## config.mk

```make
export PLATFORM = ihp-sg13g2
export DESIGN_NAME = vga_rect_painter_flat
export DESIGN_NICKNAME = d
export VERILOG_FILES = /design/src/rtl/vga_rect_painter_if.sv /design/src/rtl/vga_rect_painter.sv /design/src/flat_wrapper.sv
export SDC_FILE = /design/constraint.sdc
export NUM_CORES = 1
export LEC_CHECK = 0
export ABC_AREA = 1
export BUFFER_PORTS_ARGS = -buffer_cell sg13g2_buf_2
export CAP_MARGIN = 5
export CORE_UTILIZATION = 52
export CTS_CLUSTER_SIZE = 8
export DETAILED_ROUTE_END_ITERATION = 10
export GPL_ROUTABILITY_DRIVEN = 0
export GPL_TIMING_DRIVEN = 0
export PLACE_DENSITY = 0.76
export SETUP_SLACK_MARGIN = 0.02
export SYNTH_ARGS = -nofsm -noshare
export SYNTH_HDL_FRONTEND = slang
export SYNTH_SLANG_ARGS = --single-unit
```

## constraint.sdc

```tcl
create_clock -name Clock -period 4.53 [get_ports Clock]
set_input_delay 0.453 -clock Clock [delete_from_list [all_inputs] [get_ports Clock]]
set_output_delay 0.453 -clock Clock [all_outputs]
set_load 0.02 [all_outputs]
```

## src/rtl/vga_rect_painter_if.sv

```systemverilog
// vga_rect_painter_if: rectangle command handshake plus video RAM write port.
interface vga_rect_painter_if #(
    parameter int COL_W = 11,
    parameter int ROW_W = 10
);
    logic             cmd_valid;
    logic             cmd_ready;
    logic [COL_W-1:0] x0;
    logic [ROW_W-1:0] y0;
    logic [COL_W-1:0] x1;
    logic [ROW_W-1:0] y1;
    logic [2:0]       color;
    logic             write_enable;
    logic [COL_W-1:0] write_col;
    logic [ROW_W-1:0] write_row;
    logic [2:0]       rgb;
    logic             busy;
    logic             done;

    modport master (
        output cmd_valid, x0, y0, x1, y1, color,
        input  cmd_ready, write_enable, write_col, write_row, rgb, busy, done
    );

    modport slave (
        input  cmd_valid, x0, y0, x1, y1, color,
        output cmd_ready, write_enable, write_col, write_row, rgb, busy, done
    );
endinterface

```

## src/rtl/vga_rect_painter.sv

```systemverilog
// vga_rect_painter: clips a filled-rectangle command to the visible area and
// streams one pixel write per clock in raster order, then pulses done.
module vga_rect_painter #(
    parameter int H_VISIBLE = 640,
    parameter int V_VISIBLE = 480,
    parameter int COL_W     = 11,
    parameter int ROW_W     = 10
) (
    input logic              Clock,
    input logic              Reset,
    vga_rect_painter_if.slave bus
);
    localparam logic [COL_W-1:0] X_MAX = COL_W'(H_VISIBLE - 1);
    localparam logic [ROW_W-1:0] Y_MAX = ROW_W'(V_VISIBLE - 1);

    typedef enum logic {IDLE, FILL} state_t;

    state_t           state, state_n;
    logic [COL_W-1:0] x0_q, x0_n, x1_q, x1_n, col_q, col_n, x1c;
    logic [ROW_W-1:0] y1_q, y1_n, row_q, row_n, y1c;
    logic [2:0]       color_q, color_n;
    logic             we_q, we_n, done_q, done_n;
    logic             accept, empty, row_end, last;

    // Only the far corner needs clipping; a start beyond the screen shows up as empty.
    assign x1c     = bus.x1 > X_MAX ? X_MAX : bus.x1;
    assign y1c     = bus.y1 > Y_MAX ? Y_MAX : bus.y1;
    assign empty   = bus.x0 > x1c || bus.y0 > y1c;
    assign accept  = bus.cmd_valid && state == IDLE;
    assign row_end = col_q == x1_q;
    assign last    = row_end && row_q == y1_q;

    always_comb begin
        state_n = state;
        x0_n    = x0_q;
        x1_n    = x1_q;
        y1_n    = y1_q;
        col_n   = col_q;
        row_n   = row_q;
        color_n = color_q;
        we_n    = 1'b0;
        done_n  = 1'b0;
        if (state == IDLE) begin
            if (accept) begin
                done_n = empty;
                if (!empty) begin
                    state_n = FILL;
                    we_n    = 1'b1;
                    x0_n    = bus.x0;
                    x1_n    = x1c;
                    y1_n    = y1c;
                    col_n   = bus.x0;
                    row_n   = bus.y0;
                    color_n = bus.color;
                end
            end
        end else if (last) begin
            state_n = IDLE;
            done_n  = 1'b1;
        end else begin
            we_n  = 1'b1;
            col_n = row_end ? x0_q : col_q + 1'b1;
            row_n = row_end ? row_q + 1'b1 : row_q;
        end
    end

    always_ff @(posedge Clock) begin
        if (Reset) begin
            state   <= IDLE;
            x0_q    <= '0;
            x1_q    <= '0;
            y1_q    <= '0;
            col_q   <= '0;
            row_q   <= '0;
            color_q <= '0;
            we_q    <= 1'b0;
            done_q  <= 1'b0;
        end else begin
            state   <= state_n;
            x0_q    <= x0_n;
            x1_q    <= x1_n;
            y1_q    <= y1_n;
            col_q   <= col_n;
            row_q   <= row_n;
            color_q <= color_n;
            we_q    <= we_n;
            done_q  <= done_n;
        end
    end

    // Ready is gated by Reset so every output reads 0 while reset is held.
    assign bus.cmd_ready    = state == IDLE && !Reset;
    assign bus.busy         = state == FILL;
    assign bus.write_enable = we_q;
    assign bus.write_col    = col_q;
    assign bus.write_row    = row_q;
    assign bus.rgb          = color_q;
    assign bus.done         = done_q;
endmodule

```

## src/flat_wrapper.sv

```systemverilog
// flat-port wrapper written by rule: the top's interface ports become plain ports
module vga_rect_painter_flat 
#(
    parameter int H_VISIBLE = 640,
    parameter int V_VISIBLE = 480,
    parameter int COL_W     = 11,
    parameter int ROW_W     = 10
)
  (Clock, Reset, bus_cmd_valid, bus_x0, bus_y0, bus_x1, bus_y1, bus_color, bus_cmd_ready, bus_write_enable, bus_write_col, bus_write_row, bus_rgb, bus_busy, bus_done);
  vga_rect_painter_if #(.COL_W(COL_W), .ROW_W(ROW_W)) bus_i ();
  input logic Clock;
  input logic Reset;
  input wire logic [$bits(bus_i.cmd_valid)-1:0] bus_cmd_valid;
  input wire logic [$bits(bus_i.x0)-1:0] bus_x0;
  input wire logic [$bits(bus_i.y0)-1:0] bus_y0;
  input wire logic [$bits(bus_i.x1)-1:0] bus_x1;
  input wire logic [$bits(bus_i.y1)-1:0] bus_y1;
  input wire logic [$bits(bus_i.color)-1:0] bus_color;
  output wire logic [$bits(bus_i.cmd_ready)-1:0] bus_cmd_ready;
  output wire logic [$bits(bus_i.write_enable)-1:0] bus_write_enable;
  output wire logic [$bits(bus_i.write_col)-1:0] bus_write_col;
  output wire logic [$bits(bus_i.write_row)-1:0] bus_write_row;
  output wire logic [$bits(bus_i.rgb)-1:0] bus_rgb;
  output wire logic [$bits(bus_i.busy)-1:0] bus_busy;
  output wire logic [$bits(bus_i.done)-1:0] bus_done;
  assign bus_i.cmd_valid = bus_cmd_valid;
  assign bus_i.x0 = bus_x0;
  assign bus_i.y0 = bus_y0;
  assign bus_i.x1 = bus_x1;
  assign bus_i.y1 = bus_y1;
  assign bus_i.color = bus_color;
  assign bus_cmd_ready = bus_i.cmd_ready;
  assign bus_write_enable = bus_i.write_enable;
  assign bus_write_col = bus_i.write_col;
  assign bus_write_row = bus_i.write_row;
  assign bus_rgb = bus_i.rgb;
  assign bus_busy = bus_i.busy;
  assign bus_done = bus_i.done;
  vga_rect_painter #(.H_VISIBLE(H_VISIBLE), .V_VISIBLE(V_VISIBLE), .COL_W(COL_W), .ROW_W(ROW_W)) u_core (.Clock(Clock), .Reset(Reset), .bus(bus_i));
endmodule
```

==> results of run 1 <==
==> layout make-up <==
type                            instances  area share, %
Clock buffer                            9           1.62
Inverter                               75           5.12
Buffer                                 26           3.10
Tie cell                               56           5.03
Multi-Input combinational cell        371           40.8
Sequential cell                        56           33.9
Timing Repair Buffer                   98           10.5
==> worst max-delay path: stages <==
cell and delay, ns:
buf_2 0.06, nor2_2 0.11, inv_2 0.05, nand2_2 0.06
buf_8 0.08, buf_1 0.16, nand2_2 0.08, nand2_1 0.06
nand2_1 0.06, nor2_1 0.06, nand2_1 0.07, nand3_1 0.05
nand2_1 0.05, nand2_1 0.04, nand2_1 0.05, nand2_1 0.04
nand2_1 0.07, nand3_1 0.05, buf_4 0.09, buf_1 0.17
nand2_2 0.18, inv_2 0.07, buf_8 0.08, buf_1 0.16
nor2b_1 0.06, nor3_1 0.09
==> cell usage in the layout (no fill, tap or decap), types with 3 or more instances in the layout <==
cell      count
nand2_1      87
buf_2        78
inv_1        72
a21oi_1      61
dfrbpq_1     56
tiehi        56
nor2_1       49
o21ai_1      43
buf_1        41
nand3_1      27
nor2b_1      20
nor3_1       18
a22oi_1      15
xnor2_1      15
buf_4        12
nand2b_1      9
nand2_2       7
nor2_2        4
nor4_1        4
inv_2         3
==> flip-flops by register name, summed over array words and instances, names as in the netlist <==
signal,flops
u_core.x0_q,11
u_core.x1_q,10
u_core.bus.write_col,11
u_core.bus.busy,1
u_core.bus.rgb,3
u_core.bus.write_row,10
u_core.bus.done,1
u_core.y1_q,9
==> per-layer routing <==
| layer | GRT usage (%) | up-vias |
|---|---|---|
| Metal5 | 0 | - |
| Metal4 | 0.0417 | 2 |
| Metal3 | 15.7 | 132 |
| Metal2 | 23.2 | 1674 |
| Metal1 | - | 2014 |
==> logic make-up after synthesis <==
group	count (synthesis)	synth area share, %
buf+inv	101	9.90
other cells	1	0.108
xor+xnor	17	3.68
flops	56	40.9
compound gates	121	16.9
simple gates	233	28.5
==> how the worst max path moves through the flow <==
| stage | start | slack [ns] | endpoint | depth (start not counted) |
|---|---|---|---|---|
| after global routing | bus_x1[10] | 1.86 | u_core.bus.write_col[4]$_SDFFE_PP0P_ | 26 |
| after CTS | bus_x1[9] | 2.08 | u_core.bus.write_col[10]$_SDFFE_PP0P_ | 26 |
| after detailed placement | bus_x1[9] | 1.83 | u_core.bus.write_col[10]$_SDFFE_PP0P_ | 26 |
| after global placement | bus_x1[9] | 2.40 | u_core.bus.write_row[1]$_SDFFE_PP0P_ | 20 |
| after floorplan | bus_x1[9] | 2.72 | u_core.bus.write_col[6]$_SDFFE_PP0P_ | 21 |
| final | bus_x1[9] | 2.08 | u_core.bus.write_col[10]$_SDFFE_PP0P_ | 26 |
==> through the flow <==
stage | worst slack [ns] | area, sq um
finish | 2.08 | 8080
global route | 1.86 | 8080
CTS | 2.08 | 8080
global placement | 2.40 | 7780
detailed placement | 1.83 | 7950
floorplan | 2.72 | 7110
==> synth_stat cells (15+ instances only) <==
master and n:
nor3_1 18, nor2b_1 20, buf_1 17, a21oi_1 61, nor2_1 49, o21ai_1 43
nand2_1 87, a22oi_1 15, dfrbpq_1 56, xnor2_1 15, inv_1 72, nand3_1 27
==> power by group through the flow <==
stage | combinational, uW | clock [uW] | sequential, uW
global placement | 181 | 0 | 726
detailed placement | 194 | 0 | 727
CTS | 195 | 184 | 716
global route | 219 | 201 | 718
finish | 197 | 181 | 716
floorplan | 117 | 0 | 730
==> results.json, run 1 <==
{
  "status": "finished clean",
  "reg2reg_to": "u_core.bus.write_col[10]$_SDFFE_PP0P_",
  "ys_ff_latch": 56,
  "reg2reg_depth": 19,
  "seqCellArea_sq_mm": 0.00274,
  "hold_viol_final": 0,
  "min_path_type": "flip-flop to flip-flop",
  "final-max-slew-violation-count": 0,
  "required_ns": 4.63,
  "synth_area_per_cell_sq_um": 12.7,
  "cts_buffers": 9,
  "p_comb_share_pct": 18.0,
  "timing.hold.ws_ns": 0.288,
  "setup_tns_ns": 0,
  "via_count": 3822,
  "via_per_inst": 5.53,
  "drv_fanout": 0,
  "max_freq_ghz": 0.408,
  "arrival_ns": 2.56,
  "metal2_length_mm": 7.36,
  "cts.sinks": 56,
  "pwr-share-clk_pct": 16.6,
  "wl_metal3_mm": 7.15,
  "cts_buffer_depth": 2,
  "yosys_warnings": 1,
  "clkTransAtPathRegs_ns": 0.05,
  "fillCellCount": 716,
  "power_uw": 1090,
  "post-route-period-util_pct": 54.2,
  "dr_wl_metal4_microns": 780,
  "highest_layer": "Metal5",
  "min_period_ns": 2.45,
  "io_buffers": 74,
  "drt-initial-drc-count": 324,
  "start_kind": "primary input",
  "first_pass_iters": 4,
  "whs_endpoint": "u_core.bus.rgb[2]$_SDFFE_PP0P_",
  "dieArea_sq_mm": 0.0221,
  "num_rows": 29,
  "p_int_uw": 851,
  "fin_cells": 691,
  "vdd_ir_drop_max_mv": 2.06,
  "multi_input_area_sq_mm": 0.00329,
  "grt.total_usage_pct": 9.54,
  "yosys.area.top_type": "dfrbpq_1",
  "taps": 0,
  "yosysSeqAreaShare_pct": 40.9,
  "setup_viol": 0,
  "detail-route-antenna-nets": 0,
  "wl_per_cell_microns": 22.1,
  "yosysUniqueCellTypes": 30,
  "hold_path_depth": 2,
  "hold_path.startpoint": "u_core.bus.rgb[2]$_SDFFE_PP0P_",
  "h-tree-depth": 3,
  "layout.nets": 741,
  "utilization_pct": 65.1,
  "yosys-top-cells-area": "dfrbpq_1 41%, nand2_1 9.4%, a21oi_1 8.2%, inv_1 5.8%, o21ai_1 5.8%",
  "cts_hold_buffers": 0,
  "cp_max_fo": 8,
  "reg2reg_slack_ns": 2.70,
  "io_pins": 76,
  "netlist_area_sq_mm": 0.00671,
  "cts_resized": 0,
  "ys.flop_type": "dfrbpq_1",
  "switching_share_pct": 22.2,
  "dieHeight_microns": 149,
  "clock_skew_ns": 0.00705,
  "p_per_area_mw_per_mm2": 135,
  "grt.overflow.total": 0,
  "clock_latency_ns": 0.24,
  "slew_headroom_pct": 91.2,
  "rsz0062_at_grt": "no",
  "tightest_slew_ns": 0.221,
  "grt_max_degree": 9,
  "p_leak_uw": 0.297,
  "fp.dieW_microns": 149,
  "netlist_instances": 529,
  "layout-drive-gt1-share_pct": 15.5,
  "p_switching_uw": 243,
  "start_util_pct": 54.0,
  "grt_pass1_wl_mm": 23.7,
  "routed_wl_mm": 15.3,
  "core_sq_mm": 0.0124,
  "drc": 0,
  "antenna_found_initial": 0,
  "ctsRootBufferMaster": "buf_4",
  "crit_type": "primary input to flip-flop",
  "synth_top_area_share_pct": 40.9,
  "regToRegStartpoint": "u_core.bus.write_col[0]$_SDFFE_PP0P_",
  "cts_tree": "built",
  "power.share.sequential_pct": 65.4,
  "dpl.cell_count": 682,
  "end_kind": "flip-flop",
  "grt_pass1_vias": 3751,
  "dp_hpwl_mm": 12.8,
  "postCtsSetupRepairBufs": 0,
  "area_growth_pct": 20.5,
  "num_antenna_cells": 0,
  "cap_viol_max_count": 0
}
(Power assumes the default switching activity.)
==> run 2: changes to the inputs <==
- CORE_UTILIZATION: 52 -> 51
- PLACE_DENSITY: 0.76 -> 0.78
- clock period: 4.53 -> 2.2 ns (I/O delays scaled with it)
==> results.json, run 2 (synthesis results as in run 1) <==
{
  "slew_headroom_pct": 90.9,
  "min_path_type": "primary input to flip-flop",
  "arrival_ns": 2.10,
  "crit_type": "primary input to flip-flop",
  "layout-drive-gt1-share_pct": 16.2,
  "setup_viol": 0,
  "p_per_area_mw_per_mm2": 276,
  "power.share.sequential_pct": 65.8,
  "detail-route-antenna-nets": 0,
  "final-max-slew-violation-count": 0,
  "final_area_sq_mm": 0.00814,
  "grt.total_usage_pct": 9.45,
  "status": "finished clean",
  "clkTransAtPathRegs_ns": 0.06,
  "dp_slack_ns": -0.300,
  "area_growth_pct": 21.4,
  "taps": 0,
  "cts_buffer_depth": 2,
  "cap_viol_max_count": 0,
  "finalWorstSetupSlack_ns": 0.204,
  "wl_per_cell_microns": 21.9,
  "antenna_found_initial": 0,
  "timing.hold.ws_ns": 0.197,
  "io_pins": 76,
  "p_comb_share_pct": 18.3,
  "min_period_ns": 2.00,
  "io_buffers": 74,
  "cp_max_fo": 8,
  "via_count": 3864,
  "grt_max_degree": 9,
  "num_antenna_cells": 0,
  "first_pass_iters": 5,
  "clock_skew_ns": 0.0121,
  "rsz0062_at_grt": "no",
  "post-route-period-util_pct": 90.7,
  "grt_pass1_wl_mm": 23.9,
  "cts_hold_buffers": 0,
  "p_switching_uw": 486,
  "cts_buffers": 9,
  "h-tree-depth": 3,
  "p_int_uw": 1760,
  "required_ns": 2.31,
  "layout.nets": 746,
  "power_uw": 2240,
  "tightest_slew_ns": 0.229,
  "dieArea_sq_mm": 0.0224,
  "clock_latency_ns": 0.24,
  "end_kind": "flip-flop",
  "core_sq_mm": 0.0125,
  "max_freq_ghz": 0.501,
  "drv_fanout": 0,
  "cts_tree": "built",
  "final_cell_mix": "87 x nand2_1, 82 x buf_2, 72 x inv_1, 61 x a21oi_1",
  "start_util_pct": 53.6,
  "hold_viol_final": 0,
  "routed_wl_mm": 15.3,
  "cts.sinks": 56,
  "grt_pass1_vias": 3853,
  "ctsRootBufferMaster": "buf_4",
  "via_per_inst": 5.55,
  "vdd_ir_drop_max_mv": 3.39,
  "grt.overflow.total": 0,
  "placed_cell_area_sq_mm": 0.00795,
  "dieHeight_microns": 150,
  "num_rows": 29,
  "final_common_cell": "nand2_1",
  "drc": 0,
  "drt-initial-drc-count": 354,
  "p_leak_uw": 0.306,
  "switching_share_pct": 21.7,
  "setup_tns_ns": 0,
  "start_kind": "primary input",
  "dp_hpwl_mm": 13.0,
  "fp.dieW_microns": 150,
  "pwr-share-clk_pct": 16.0
}
## run 2: changes by cell type in the layout (fill, tap and decap cells not counted)
cell   delta
buf_1     -1
buf_2     +4
buf_4     +2
## run 2: through the flow
step           util, %  cells
6_report          65.0    696
5_1_grt           65.0    696
4_1_cts           64.7    694
3_5_place_dp      63.5    682
3_3_place_gp      62.1    658
2_1_floorplan        -    584
## run 2: per-layer routing
layer	wire, microns	share of wire [%]	vias to the layer above	global-route usage [%]
Metal3	6930	45	162	15.4
Metal1	-	-	2028	-
Metal5	4	0.026	-	0
Metal2	7440	49	1672	22.9
Metal4	897	5.9	2	0.226
## run 2: critical path, cell delays in order
cell	delay (ns)
buf_2	0.06
nor2_1	0.06
nand2_1	0.06
nand2_2	0.06
buf_8	0.08
buf_4	0.10
nand2_2	0.06
nand2_1	0.05
nand2_1	0.06
nor2_1	0.06
nand2_1	0.07
nand3_1	0.05
nand2_1	0.05
nand2_1	0.04
nand2_1	0.05
nand2_1	0.04
nand2_1	0.09
nand3_1	0.06
buf_4	0.10
buf_2	0.12
nand2_2	0.12
buf_4	0.11
buf_1	0.15
nand3_1	0.06
nor2b_1	0.12
## run 2: final cells by class
| type | instances | area (sq um) |
|---|---|---|
| timing repair buffer | 103 | 904 |
| inverter | 75 | 414 |
| fill | 698 | 4380 |
| buffer | 26 | 250 |
| multi-input combinational | 371 | 3290 |
| clock buffer | 9 | 131 |
| tie | 56 | 406 |
| sequential | 56 | 2740 |
## run 2: power groups by stage
stage,combinational (uW),sequential [uW],clock [uW]
global placement,373,1490,0
CTS,401,1480,368
detailed placement,399,1500,0
floorplan,241,1500,0
finish,410,1480,358
global route,455,1480,404
## run 2: path summary, 6_finish.rpt
kind                                   startpoint  slack (ns)                                    end  cells after the start
max                                     bus_x1[8]        0.20   u_core.bus.write_row[1]$_SDFFE_PP0P_                     25
min                                  bus_color[2]        0.20         u_core.bus.rgb[2]$_SDFFE_PP0P_                      3
max reg2reg  u_core.bus.write_col[0]$_SDFFE_PP0P_        0.37  u_core.bus.write_col[10]$_SDFFE_PP0P_                     19
min reg2reg        u_core.bus.rgb[2]$_SDFFE_PP0P_        0.29         u_core.bus.rgb[2]$_SDFFE_PP0P_                      2
## run 2: repair_timing
item | in CTS | in global routing
gates resized for setup | 1 | 7
setup endpoints to repair | 15 | 46
setup buffers | 3 | 2
endpoints found under the hold margin | 0 | 0
pin swaps | 1 | 2
